==> config.mk <==
export PLATFORM = asap7
export DESIGN_NAME = piso_shifter
export DESIGN_NICKNAME = d
export VERILOG_FILES = /design/src/rtl/piso_shifter.sv
export SDC_FILE = /design/constraint.sdc
export NUM_CORES = 1
export LEC_CHECK = 0
export ABC_AREA = 1
export BUFFER_PORTS_ARGS = -buffer_cell BUFx4_ASAP7_75t_R
export CORE_MARGIN = 1
export CORE_UTILIZATION = 45
export CORNER = WC
export CTS_CLUSTER_DIAMETER = 15
export DETAILED_ROUTE_END_ITERATION = 7
export HOLD_SLACK_MARGIN = 5.0
export MAX_ROUTING_LAYER = M5
export PLACE_DENSITY = 0.71
export SLEW_MARGIN = 40
export SYNTH_ARGS = -nofsm -noshare
export SYNTH_HDL_FRONTEND = slang
export SYNTH_SLANG_ARGS = --single-unit
==> constraint.sdc <==
# times in ps, capacitances in fF
create_clock -name clk -period 686 [get_ports clk]
set_input_delay 68.6 -clock clk [delete_from_list [all_inputs] [get_ports clk]]
set_output_delay 68.6 -clock clk [all_outputs]
set_load 2 [all_outputs]
==> src/rtl/piso_shifter.sv <==
// piso_shifter: parallel-in / serial-out shifter with a one-entry shadow buffer.
//
// A word is accepted on rd_en & read_ready. It goes into the shifter when the
// shifter is idle, or when the shifter is presenting its eof beat and the
// shadow is empty. Otherwise it waits in the shadow. The shifter then emits it
// LANES bits per cycle over WIDTH/LANES beats. While rd_en is held high,
// consecutive words follow each other with no idle cycle between them.
//
// Optional feature (macro PISO_PARITY_EN): appends one even-parity beat per
// word. On lane k this beat carries the XOR of every bit sent on lane k for that
// word, and eof moves from the last data beat to the parity beat.
//
// Ports:
//   clk        rising-edge clock
//   rst        asynchronous active-high reset
//   rd_en      load request
//   data_in    parallel word, sampled on accept
//   flush      synchronous discard of shifter and shadow contents
//   data_out   serial beat, LANES bits wide
//   data_valid data_out carries a beat
//   read_ready shadow buffer empty (a word can be accepted)
//   sof / eof  first / last beat of a word
//   word_cnt   count of completed words, wraps at 2^CNT_W
//
// State table:
//   ST_IDLE  | shifter empty, outputs idle
//   ST_SHIFT | shifter presenting a beat of the active word
module piso_shifter #(
  parameter int WIDTH     = 32,
  parameter int LANES     = 1,
  parameter bit MSB_FIRST = 1'b0,
  parameter int CNT_W     = 16
) (
  input  logic             clk,
  input  logic             rst,
  input  logic             rd_en,
  input  logic [WIDTH-1:0] data_in,
  input  logic             flush,
  output logic [LANES-1:0] data_out,
  output logic             data_valid,
  output logic             read_ready,
  output logic             sof,
  output logic             eof,
  output logic [CNT_W-1:0] word_cnt
);

  localparam int BEATS = WIDTH / LANES;
`ifdef PISO_PARITY_EN
  localparam int LAST = BEATS;
`else
  localparam int LAST = BEATS - 1;
`endif
  localparam int RW = (LAST > 0) ? $clog2(LAST + 1) : 1;

  if (WIDTH % LANES != 0) begin : g_bad_lanes
    $error("piso_shifter: WIDTH must be a multiple of LANES");
  end

  typedef enum logic {ST_IDLE, ST_SHIFT} state_e;

  state_e           state_q, state_d;
  logic [WIDTH-1:0] sh_q, sh_d;
  logic [RW-1:0]    rem_q, rem_d;
  logic [WIDTH-1:0] shadow_q, shadow_d;
  logic             shadow_full_q, shadow_full_d;
  logic [LANES-1:0] dout_q, dout_d;
  logic             valid_q, valid_d;
  logic             sof_q, sof_d;
  logic             eof_q, eof_d;
  logic             rdy_q, rdy_d;
  logic [CNT_W-1:0] cnt_q, cnt_d;
`ifdef PISO_PARITY_EN
  logic [LANES-1:0] par_q, par_d;
`endif

  logic             accept;
  logic             shifter_free;
  logic             do_load;
  logic [WIDTH-1:0] load_w;
  logic [WIDTH-1:0] lw;

  // Reorders the word so the shifter always emits from bit 0 upward.
  function automatic logic [WIDTH-1:0] orient(input logic [WIDTH-1:0] w);
    logic [WIDTH-1:0] r;
    for (int i = 0; i < WIDTH; i++) begin
      r[i] = MSB_FIRST ? w[WIDTH-1-i] : w[i];
    end
    return r;
  endfunction

  always_comb begin
    state_d       = state_q;
    sh_d          = sh_q;
    rem_d         = rem_q;
    shadow_d      = shadow_q;
    shadow_full_d = shadow_full_q;
    cnt_d         = cnt_q;
    dout_d        = '0;
    valid_d       = 1'b0;
    sof_d         = 1'b0;
    eof_d         = 1'b0;
    do_load       = 1'b0;
    load_w        = '0;
    lw            = '0;
`ifdef PISO_PARITY_EN
    par_d         = par_q;
`endif
    accept        = rd_en & rdy_q;
    // The shifter can take a new word directly once its eof beat is on the
    // output, provided nothing is already queued in the shadow.
    shifter_free  = (state_q == ST_IDLE) | (eof_q & ~shadow_full_q);

    if (flush) begin
      state_d       = ST_IDLE;
      shadow_full_d = 1'b0;
    end else begin
      if (eof_q) cnt_d = cnt_q + CNT_W'(1);

      if ((state_q == ST_SHIFT) && !eof_q) begin
        rem_d   = rem_q - RW'(1);
        eof_d   = (rem_q == RW'(1));
        valid_d = 1'b1;
`ifdef PISO_PARITY_EN
        if (rem_q == RW'(1)) begin
          dout_d = par_q;
        end else begin
          dout_d = sh_q[LANES-1:0];
          par_d  = par_q ^ sh_q[LANES-1:0];
          sh_d   = sh_q >> LANES;
        end
`else
        dout_d = sh_q[LANES-1:0];
        sh_d   = sh_q >> LANES;
`endif
      end else if (eof_q && shadow_full_q) begin
        do_load       = 1'b1;
        load_w        = shadow_q;
        shadow_full_d = 1'b0;
      end else if (accept) begin
        do_load = 1'b1;
        load_w  = data_in;
      end else begin
        state_d = ST_IDLE;
      end

      if (accept && !shifter_free) begin
        shadow_d      = data_in;
        shadow_full_d = 1'b1;
      end

      if (do_load) begin
        lw      = orient(load_w);
        state_d = ST_SHIFT;
        dout_d  = lw[LANES-1:0];
        sh_d    = lw >> LANES;
        rem_d   = RW'(LAST);
        valid_d = 1'b1;
        sof_d   = 1'b1;
        eof_d   = (LAST == 0);
`ifdef PISO_PARITY_EN
        par_d   = lw[LANES-1:0];
`endif
      end
    end

    rdy_d = ~shadow_full_d;
  end

  always_ff @(posedge clk or posedge rst) begin
    if (rst) begin
      state_q       <= ST_IDLE;
      sh_q          <= '0;
      rem_q         <= '0;
      shadow_q      <= '0;
      shadow_full_q <= 1'b0;
      dout_q        <= '0;
      valid_q       <= 1'b0;
      sof_q         <= 1'b0;
      eof_q         <= 1'b0;
      rdy_q         <= 1'b1;
      cnt_q         <= '0;
`ifdef PISO_PARITY_EN
      par_q         <= '0;
`endif
    end else begin
      state_q       <= state_d;
      sh_q          <= sh_d;
      rem_q         <= rem_d;
      shadow_q      <= shadow_d;
      shadow_full_q <= shadow_full_d;
      dout_q        <= dout_d;
      valid_q       <= valid_d;
      sof_q         <= sof_d;
      eof_q         <= eof_d;
      rdy_q         <= rdy_d;
      cnt_q         <= cnt_d;
`ifdef PISO_PARITY_EN
      par_q         <= par_d;
`endif
    end
  end

  assign data_out   = dout_q;
  assign data_valid = valid_q;
  assign sof        = sof_q;
  assign eof        = eof_q;
  assign read_ready = rdy_q;
  assign word_cnt   = cnt_q;

endmodule

==> results.toml, run 1 <==
[timing]
worst_slew_pin_slew_ps = 174
report.final.slew_viol_count = 0
fmax_mhz = 1990
rsz0062_at_grt = "false"
slew_headroom_pct = 45.7
finalClockSkew_ps = 6.17
hold_viol = 0
period_needed_ps = 501
tns_ps = 0
timing.final.ws_setup_ps = 185
whs_ps = 10.4
finalCritPeriodShare_pct = 73.1
finalSetupViolCount = 0

[worst_setup_path]
cp-start-kind = "flip-flop"
cp_max_fo = 19
critical_path_buf_inv_count = 2
critPathTopFamily = "buffers and inverters"
crit_path_top_delay_cell = "DFFASRHQNx1"
arrival_ps = 568
crit_required_ps = 753
crit_chain = "AND2x2 > INVx2 > BUFx3 > OAI22x1 > AOI21x1"
worst-setup-path-type = "reg -> reg"
cp-end-kind = "flip-flop"
cpPeakStageDelay_ps = 156

[drt]
ant_nets = 0
routedWlPerCell_um = 1.73
vias = 5387
dr_wl_m4_um = 93
routed_wirelength_um = 1460
dr.pass1.iters = 3
wl_m2_um = 613
vias_per_cell = 6.38
post-route-drc-count = 0
drt_iter0_markers = 80
dr_wl_m3_um = 720

[yosys]
syn_area_per_cell_um2 = 0.140
synth_compound_area_share_pct = 24.5
synth_fa_ha_area_share_pct = 0
netlist_top_cells_area = "DFFASRHQNx1 43%, NAND2x1 15%, AOI21x1 10%, OAI22x1 5.4%, OA21x2 4.2%"
synth_area_um2 = 80.5
synthSimpleGateAreaFrac_pct = 22.3
synth.distinct_cells = 30
yosysWarnings = 1
synth_xor_area_share_pct = 1.59
synth_cells = 574
synth_top_cell_area_share_pct = 42.8
synth_top_cell_by_area = "DFFASRHQNx1"
synth_comb_area_leader = "compound AO/OA/AOI/OAI gates"
synth_seq_area_share_pct = 42.8
synth-seq-cells = 91

[floorplanning]
fp.dieH_um = 15.4
initial_core_util_pct = 45.6
coreArea_um2 = 176
rows = 49
die_w_um = 15.4
io_pins = 57
die-area_um2 = 236

[global_route]
grt_pass1_wl_um = 2440
grt_pass1_vias = 5134
grt_use_total_pct = 10.4
grt_max_degree = 37
overflow = 0

[clocking]
cts-root-buf = "BUFx4"
cts_tree = "built"
clk_latency_ps = 96
h-tree-depth = 3
cts_max_path_buffers = 2
post-cts-setup-buffer-count = 0
clock-sinks = 91
clk_pin_slew_worst_paths_ps = 42
cts_buffers = 9

[outcome]
status = "complete, no violations"

[pwr]
power.static_leakage_nw = 916
ir_drop_uv = 1030
pwr_density_cell_nw_per_um2 = 3340

[layout]
fin_area_um2 = 95.7
fin_util_pct = 54.3
layout_commonest_cell = "NAND2x1"
antenna_cells = 0
layout.cells.most_common_list = "139 x NAND2x1, 91 x DFFASRHQNx1, 91 x TIEHIx1, 70 x AOI21x1"
area_growth_pct = 18.9
drive_gt1_share_pct = 24.9
nets = 778
nFillCells = 950

[place]
placed_area_um2 = 91.9
place.gp.congestion = 0.597
dp_slack_ps = 152
io_buffers = 56
hpwl_um = 1070

[hold_path]
hold_path.class = "in -> reg"

[flow_run]
maxCapViolations = 0
-- per-layer routing --
| layer | track usage, % | vias up | share of wire (%) |
|---|---|---|---|
| M1 | - | 2084 | - |
| M3 | 15.5 | 207 | 49 |
| M7 | - | - | 0 |
| M6 | - | 0 | 0 |
| M5 | 2.32 | 0 | 2.5 |
| M4 | 2.08 | 40 | 6.4 |
| M2 | 19.3 | 3056 | 42 |
-- worst reg2reg max path, stage delays in order, from the launching register on --
cell         delay (ps)
DFFASRHQNx1         156
AND2x2               76
INVx2                87
BUFx3                90
OAI22x1              39
AOI21x1              25
-- cell type report --
type                            instances  area (µm²)  area share [%]
Clock buffer                           12        1.53            1.60
Tap cell                               98        2.86            2.99
Inverter                               71        3.27            3.41
Timing Repair Buffer                  103        10.2            10.7
Sequential cell                        91        34.5            36.0
Multi-Input combinational cell        375        39.0            40.7
Clock inverter                          4       0.350           0.366
Tie cell                               91        3.98            4.16
-- report_power, final --
group	total (W)	internal, W	switching [W]	leakage, nW
Clock	0.0000786	0.0000353	0.0000432	33.2
Combinational	0.0000933	0.0000396	0.0000530	663
Sequential	0.000148	0.000135	0.0000134	220
-- logic make-up (layout without fill, tap and decap cells) --
family,after synthesis,after routing
buffers and inverters,107,190
xor gates and xnor gates,8,8
and+or+nand+nor,193,193
other,1,91
DFF,91,91
AOI/OAI and AO/OA,174,174
-- synthesized netlist by cell type, drive strengths merged --
library cell    n
NOR2           27
BUF            36
NOR3            2
OA21           33
NAND3           4
INV            71
DFFASRHQN      91
AND3            5
AND4            2
OR3             1
AOI21          70
XOR2            8
TIEHI           1
AOI22           2
AND2           10
OAI22          30
OAI21           4
NAND2         142
AO21           35
-- metrics by stage --
| stage | total power, W | std cells |
|---|---|---|
| 2_1_floorplan | 0.000229 | 664 |
| 3_3_place_gp | 0.000238 | 791 |
| 3_5_place_dp | 0.000242 | 802 |
| 4_1_cts | 0.000319 | 819 |
| 5_1_grt | 0.000332 | 845 |
| 6_report | 0.000320 | 845 |
-- what timing repair did --
action,in CTS,in global routing
gates resized for setup,0,0
endpoints found under the hold margin,13,26
hold buffers,1,26
-- sequential cells by signal, summed over array words and instances, names as in the netlist --
signal	count
data_out	1
eof	1
state_q	1
sof	1
shadow_q	32
shadow_full_q	1
data_valid	1
sh_q	31
word_cnt	16
rem_q	5
read_ready	1
-- path summary, 6_finish.rpt --
check                           cells after the start                 from  slack (ps)                        to
worst max-delay path                                5        eof$_DFF_PP0_         185       sh_q[3]$_DFFE_PP0P_
worst min-delay path                                3           data_in[9]          10   shadow_q[9]$_DFFE_PP0P_
worst max register to register                      5        eof$_DFF_PP0_         185       sh_q[3]$_DFFE_PP0P_
worst min register to register                      1  sh_q[0]$_DFFE_PP0P_          79        data_out$_DFF_PP0_
max in group asynchronous                           5                  rst         478  shadow_q[20]$_DFFE_PP0P_
min in group asynchronous                           3                  rst          17      sh_q[20]$_DFFE_PP0P_
(Power assumes the default switching activity.)
==> run 2: changes to the inputs <==
==> constraint.sdc (replaced) <==
# times in ps, capacitances in fF
create_clock -name clk -period 500 [get_ports clk]
set_input_delay 50 -clock clk [delete_from_list [all_inputs] [get_ports clk]]
set_output_delay 50 -clock clk [all_outputs]
set_load 2 [all_outputs]
==> results.toml, run 2 (same netlist as run 1, synthesis figures left out) <==
[layout]
fin_util_pct = 54.0
regMostFlops = "shadow_q"
antenna_cells = 0
area_growth_pct = 18.4
fin_cells = 848
fin_area_um2 = 95.4
nFillCells = 944
drive_gt1_share_pct = 25.2
layout.cells.most_common_list = "139 x NAND2x1, 91 x DFFASRHQNx1, 91 x TIEHIx1, 70 x AOI21x1"
largest_register_ff_count = 32
layout_commonest_cell = "NAND2x1"
nets = 782

[worst_setup_path]
rr_worst_depth = 7
crit_top_cell = "NOR2x2"
r2r-start = "eof$_DFF_PP0_"
cp_max_fo = 30
cp-start-kind = "flip-flop"
critical_path_buf_inv_count = 2
crit_required_ps = 565
cpPeakStageDelay_ps = 152
startpoint = "eof$_DFF_PP0_"
regToRegSetupSlack_ps = 49
crit_path_top_delay_cell = "DFFASRHQNx1"
cp-end-kind = "flip-flop"
critPathTopFamily = "flip-flops"
crit_chain = "NOR2x2 > OAI21x1 > BUFx6f > NOR2x2 > INVx1 > NAND2x1 > AOI21x1"
r2r-end = "sh_q[29]$_DFFE_PP0P_"
worst-setup-path-type = "reg -> reg"
arrival_ps = 516

[timing]
finalSetupViolCount = 0
hold_viol = 0
report.final.slew_viol_count = 0
worst_slew_pin_slew_ps = 178
rsz0062_at_grt = "false"
finalClockSkew_ps = 6.29
fmax_mhz = 2210
period_needed_ps = 451
finalCritPeriodShare_pct = 90.3
tns_ps = 0
slew_headroom_pct = 44.4
whs_ps = 17.2

[global_route]
grt_pass1_wl_um = 2490
grt_pass1_vias = 5339
grt_max_degree = 40
grt_use_total_pct = 10.6
overflow = 0

[pwr]
ir_drop_uv = 1510
power.static_leakage_nw = 894
pwr_density_cell_nw_per_um2 = 4590

[place]
placed_cells = 800
place.gp.congestion = 0.581
placed_area_um2 = 91.1
hpwl_um = 1050
io_buffers = 56

[clocking]
h-tree-depth = 3
hold_buffers = 33
cts_resized = 0
clk_pin_slew_worst_paths_ps = 38
cts-root-buf = "BUFx4"
post-cts-setup-buffer-count = 0
cts_buffers = 9
clk_latency_ps = 95
cts_tree = "built"
clock-sinks = 91
cts_max_path_buffers = 2

[floorplanning]
initial_core_util_pct = 45.6
fp.dieH_um = 15.4
die_w_um = 15.4
die-area_um2 = 236
rows = 49
io_pins = 57
coreArea_um2 = 176

[hold_path]
hold_path.class = "in -> async"

[drt]
dr.pass1.iters = 3
routed_wirelength_um = 1470
drt_iter0_markers = 75
routedWlPerCell_um = 1.74
post-route-drc-count = 0
ant_nets = 0
vias = 5361
vias_per_cell = 6.32

[flow_run]
maxCapViolations = 0

[outcome]
status = "complete, no violations"
==> run 2: metrics by stage <==
stage | total power, W | worst slack (ps)
4_1_cts | 0.000440 | 51.7
6_report | 0.000437 | 48.5
3_5_place_dp | 0.000331 | 57.6
5_1_grt | 0.000454 | 32.7
3_3_place_gp | 0.000328 | 66.6
2_1_floorplan | 0.000313 | 138
==> run 2: worst max-delay path by stage <==
stage	depth (start not counted)	to	slack (ps)
after global placement	7	sh_q[29]$_DFFE_PP0P_	67
final	7	sh_q[29]$_DFFE_PP0P_	49
after global routing	7	sh_q[29]$_DFFE_PP0P_	33
after CTS	7	sh_q[29]$_DFFE_PP0P_	52
after detailed placement	7	sh_q[29]$_DFFE_PP0P_	58
after floorplan	8	sh_q[0]$_DFFE_PP0P_	138
==> run 2: cell type report <==
| class | count | area (µm²) | share of cell area (%) |
|---|---|---|---|
| multi-input cells | 375 | 39.0 | 40.9 |
| well taps | 98 | 2.86 | 3.00 |
| repair buffers | 107 | 9.93 | 10.4 |
| tie cells | 91 | 3.98 | 4.17 |
| flip-flops and latches | 91 | 34.5 | 36.2 |
| clock buffers | 15 | 1.85 | 1.94 |
| inverters | 71 | 3.24 | 3.39 |
==> run 2: worst register-to-register path, delay by kind of cell (launching register included) <==
| family | cells | stage delay (ps) |
|---|---|---|
| buffers and inverters | 2 | 96 |
| AND/OR/NAND/NOR | 3 | 114 |
| flip-flops | 1 | 152 |
| AO/OA/AOI/OAI | 2 | 60 |
==> run 2: where the power goes <==
part / leakage, nW / switching [W] / internal (W) / total [W]
clock network: 32.8 / 0.0000536 / 0.0000532 / 0.000107
logic: 642 / 0.0000730 / 0.0000536 / 0.000127
registers: 220 / 0.0000182 / 0.000185 / 0.000203
total: 894 / 0.000145 / 0.000292 / 0.000437
==> run 2: layer usage <==
metal / share of wire [%] / wire length (µm) / track usage, %
M7: 0 / 0 / -
M6: 0 / 0 / -
M5: 2.6 / 39 / 2.27
M4: 6.6 / 97 / 2.03
M3: 51 / 755 / 16.5
M2: 40 / 583 / 18.8
==> run 3: changes to the inputs <==
--- a/config.mk
+++ b/config.mk
@@ -5,7 +5,6 @@
 export SDC_FILE = /design/constraint.sdc
 export NUM_CORES = 1
 export LEC_CHECK = 0
-export ABC_AREA = 1
 export BUFFER_PORTS_ARGS = -buffer_cell BUFx4_ASAP7_75t_R
 export CORE_MARGIN = 1
 export CORE_UTILIZATION = 45
==> results.toml, run 3 <==
[worst_setup_path]
cp-start-kind = "flip-flop"
arrival_ps = 537
startpoint = "eof$_DFF_PP0_"
crit_path_top_delay_cell = "DFFASRHQNx1"
endpoint = "shadow_q[14]$_DFFE_PP0P_"
cpPeakStageDelay_ps = 109
cp_max_fo = 9
r2r-start = "eof$_DFF_PP0_"
r2r-end = "shadow_q[14]$_DFFE_PP0P_"
worst-setup-path-type = "reg -> reg"
regToRegSetupSlack_ps = 33
rr_worst_depth = 8
cp-end-kind = "flip-flop"
crit_required_ps = 569
crit_chain = "BUFx2 > INVx1 > AND2x2 > BUFx2 > BUFx6f > BUFx6f > OAI21x1 > OA21x2"

[place]
place.gp.congestion = 0.587
io_buffers = 56
placed_area_um2 = 87.7
hpwl_um = 962
dp_slack_ps = 44.4

[pwr]
pwr_density_cell_nw_per_um2 = 5010
power.static_leakage_nw = 826
fin_total_pwr_w = 0.000463
ir_drop_uv = 1660

[timing]
rsz0062_at_grt = "false"
finalCritPeriodShare_pct = 93.5
finalSetupViolCount = 0
period_needed_ps = 467
slew_headroom_pct = 49.5
tns_ps = 0
worst_slew_pin_slew_ps = 162
fmax_mhz = 2140
hold_viol = 0
timing.final.ws_setup_ps = 32.6
report.final.slew_viol_count = 0
finalClockSkew_ps = 7.98

[floorplanning]
rows = 47
fp.dieH_um = 15.0
io_pins = 57
die-area_um2 = 226
die_w_um = 15.0
initial_core_util_pct = 46.5
coreArea_um2 = 164

[layout]
area_growth_pct = 20.7
layout.cells.most_common_list = "91 x DFFASRHQNx1, 91 x TIEHIx1, 65 x BUFx4, 62 x NAND2x1, 42 x BUFx2"
largest_register_ff_count = 32
fin_area_um2 = 92.2
drive_gt1_share_pct = 38.2
nets = 699
antenna_cells = 0
regMostFlops = "shadow_q"
fin_util_pct = 56.1

[clocking]
h-tree-depth = 3
clk_latency_ps = 98
cts_tree = "built"
cts_buffers = 9
cts_resized = 0
clock-sinks = 91
clk_pin_slew_worst_paths_ps = 44
cts-root-buf = "BUFx4"
cts_max_path_buffers = 2

[yosys]
synth.distinct_cells = 27
synth_area_um2 = 76.4
synth_seq_area_share_pct = 45.1
synth_common_cells = "91 x DFFASRHQNx1, 62 x NAND2x1, 44 x BUFx2, 39 x OA21x2, 35 x INVx1"
ys.flop_type = "DFFASRHQNx1"
synth_cells = 495
synthArstFlopShare_pct = 100
yosysWarnings = 1
synth_most_common_cell = "DFFASRHQNx1"
synth-seq-cells = 91
syn_area_per_cell_um2 = 0.154
synth_top_cell_by_area = "DFFASRHQNx1"
synth_top_cell_area_share_pct = 45.1
netlist_top_cells_area = "DFFASRHQNx1 45%, OA31x2 8.6%, NAND2x1 7.1%, OA21x2 5.2%, OAI21x1 5.2%"

[drt]
dr.pass1.iters = 4
routedWlPerCell_um = 1.85
vias_per_cell = 6.77
post-route-drc-count = 0
routed_wirelength_um = 1410
ant_nets = 0
vias = 5162
drt_iter0_markers = 146

[outcome]
status = "complete, no violations"

[global_route]
grt_pass1_wl_um = 2360
grt_pass1_vias = 4890
overflow = 0
grt_use_total_pct = 10.3
grt_max_degree = 60

[flow_run]
maxCapViolations = 0

[hold_path]
hold_path.class = "in -> reg"
==> run 3: cell count changes in the layout (fill, tap and decap cells not counted), moves of 29 or more <==
cell	delta
AO21x1	-29
AOI21x1	-40
INVx1	-32
OAI21x1	+30
OA31x2	+30
OAI22x1	-29
OR2x2	+33
NAND2x1	-77
AND5x1	+29
==> run 3: critical path, delay by kind of cell, from the launching register on <==
family	cells	cell delay, ps
DFF	1	109
buffers and inverters	5	218
AOI/OAI and AO/OA	2	58
and+or+nand+nor	1	47
==> run 3: cells by family (layout without fill, tap and decap cells) <==
logic type,count (synthesis),in the layout,synth area share (%)
compound gates,146,146,25.4
xor+xnor,13,13,2.77
flops,91,91,45.1
other cells,1,91,0.0572
buf+inv,80,163,6.39
simple gates,164,164,20.3
==> run 3: layer usage <==
metal,vias to the layer above,global-route usage (%),wire length [µm]
M1,1963,-,-
M2,2898,18.8,566
M3,266,15.7,698
M4,35,1.83,112
M5,0,2.42,33
M6,0,-,0
M7,-,-,0
==> run 3: through the flow <==
stage	hold WS, ps	std cells
2_1_floorplan	64.8	585
3_3_place_gp	83.5	707
3_5_place_dp	85.0	711
4_1_cts	9.32	759
5_1_grt	8.30	762
6_report	13.7	762
==> run 3: how the worst min path moves through the flow <==
stage / from / to / cells past startpoint
2_1_floorplan: data_in[26] / shadow_q[26]$_DFFE_PP0P_ / 1
3_3_place_gp: sh_q[30]$_DFFE_PP0P_ / sh_q[30]$_DFFE_PP0P_ / 1
3_5_place_dp: sh_q[30]$_DFFE_PP0P_ / sh_q[30]$_DFFE_PP0P_ / 1
4_1_cts: flush / shadow_full_q$_DFF_PP0_ / 3
5_1_grt: flush / shadow_full_q$_DFF_PP0_ / 3
6_report: flush / shadow_full_q$_DFF_PP0_ / 3
==> run 3: cell type report <==
class,instances,area [µm²]
fill,832,72.2
tie,91,3.98
clock inverter,7,0.642
clock buffer,9,0.919
inverter,35,1.62
timing repair buffer,112,10.8
multi-input combinational,323,37.0
tap,94,2.74
sequential,91,34.5
==> run 3: where the power goes <==
group	internal [W]	total, W	leakage, nW	switching [W]
clock	0.0000319	0.0000953	25.5	0.0000634
combinational	0.0000746	0.000131	568	0.0000555
sequential	0.000201	0.000237	233	0.0000350
total	0.000308	0.000463	826	0.000154
==> run 3: what timing repair did <==
action,in CTS,in global routing
endpoints found under the setup margin,0,0
hold buffers,32,1
hold endpoints to repair,87,12
setup buffers,0,0
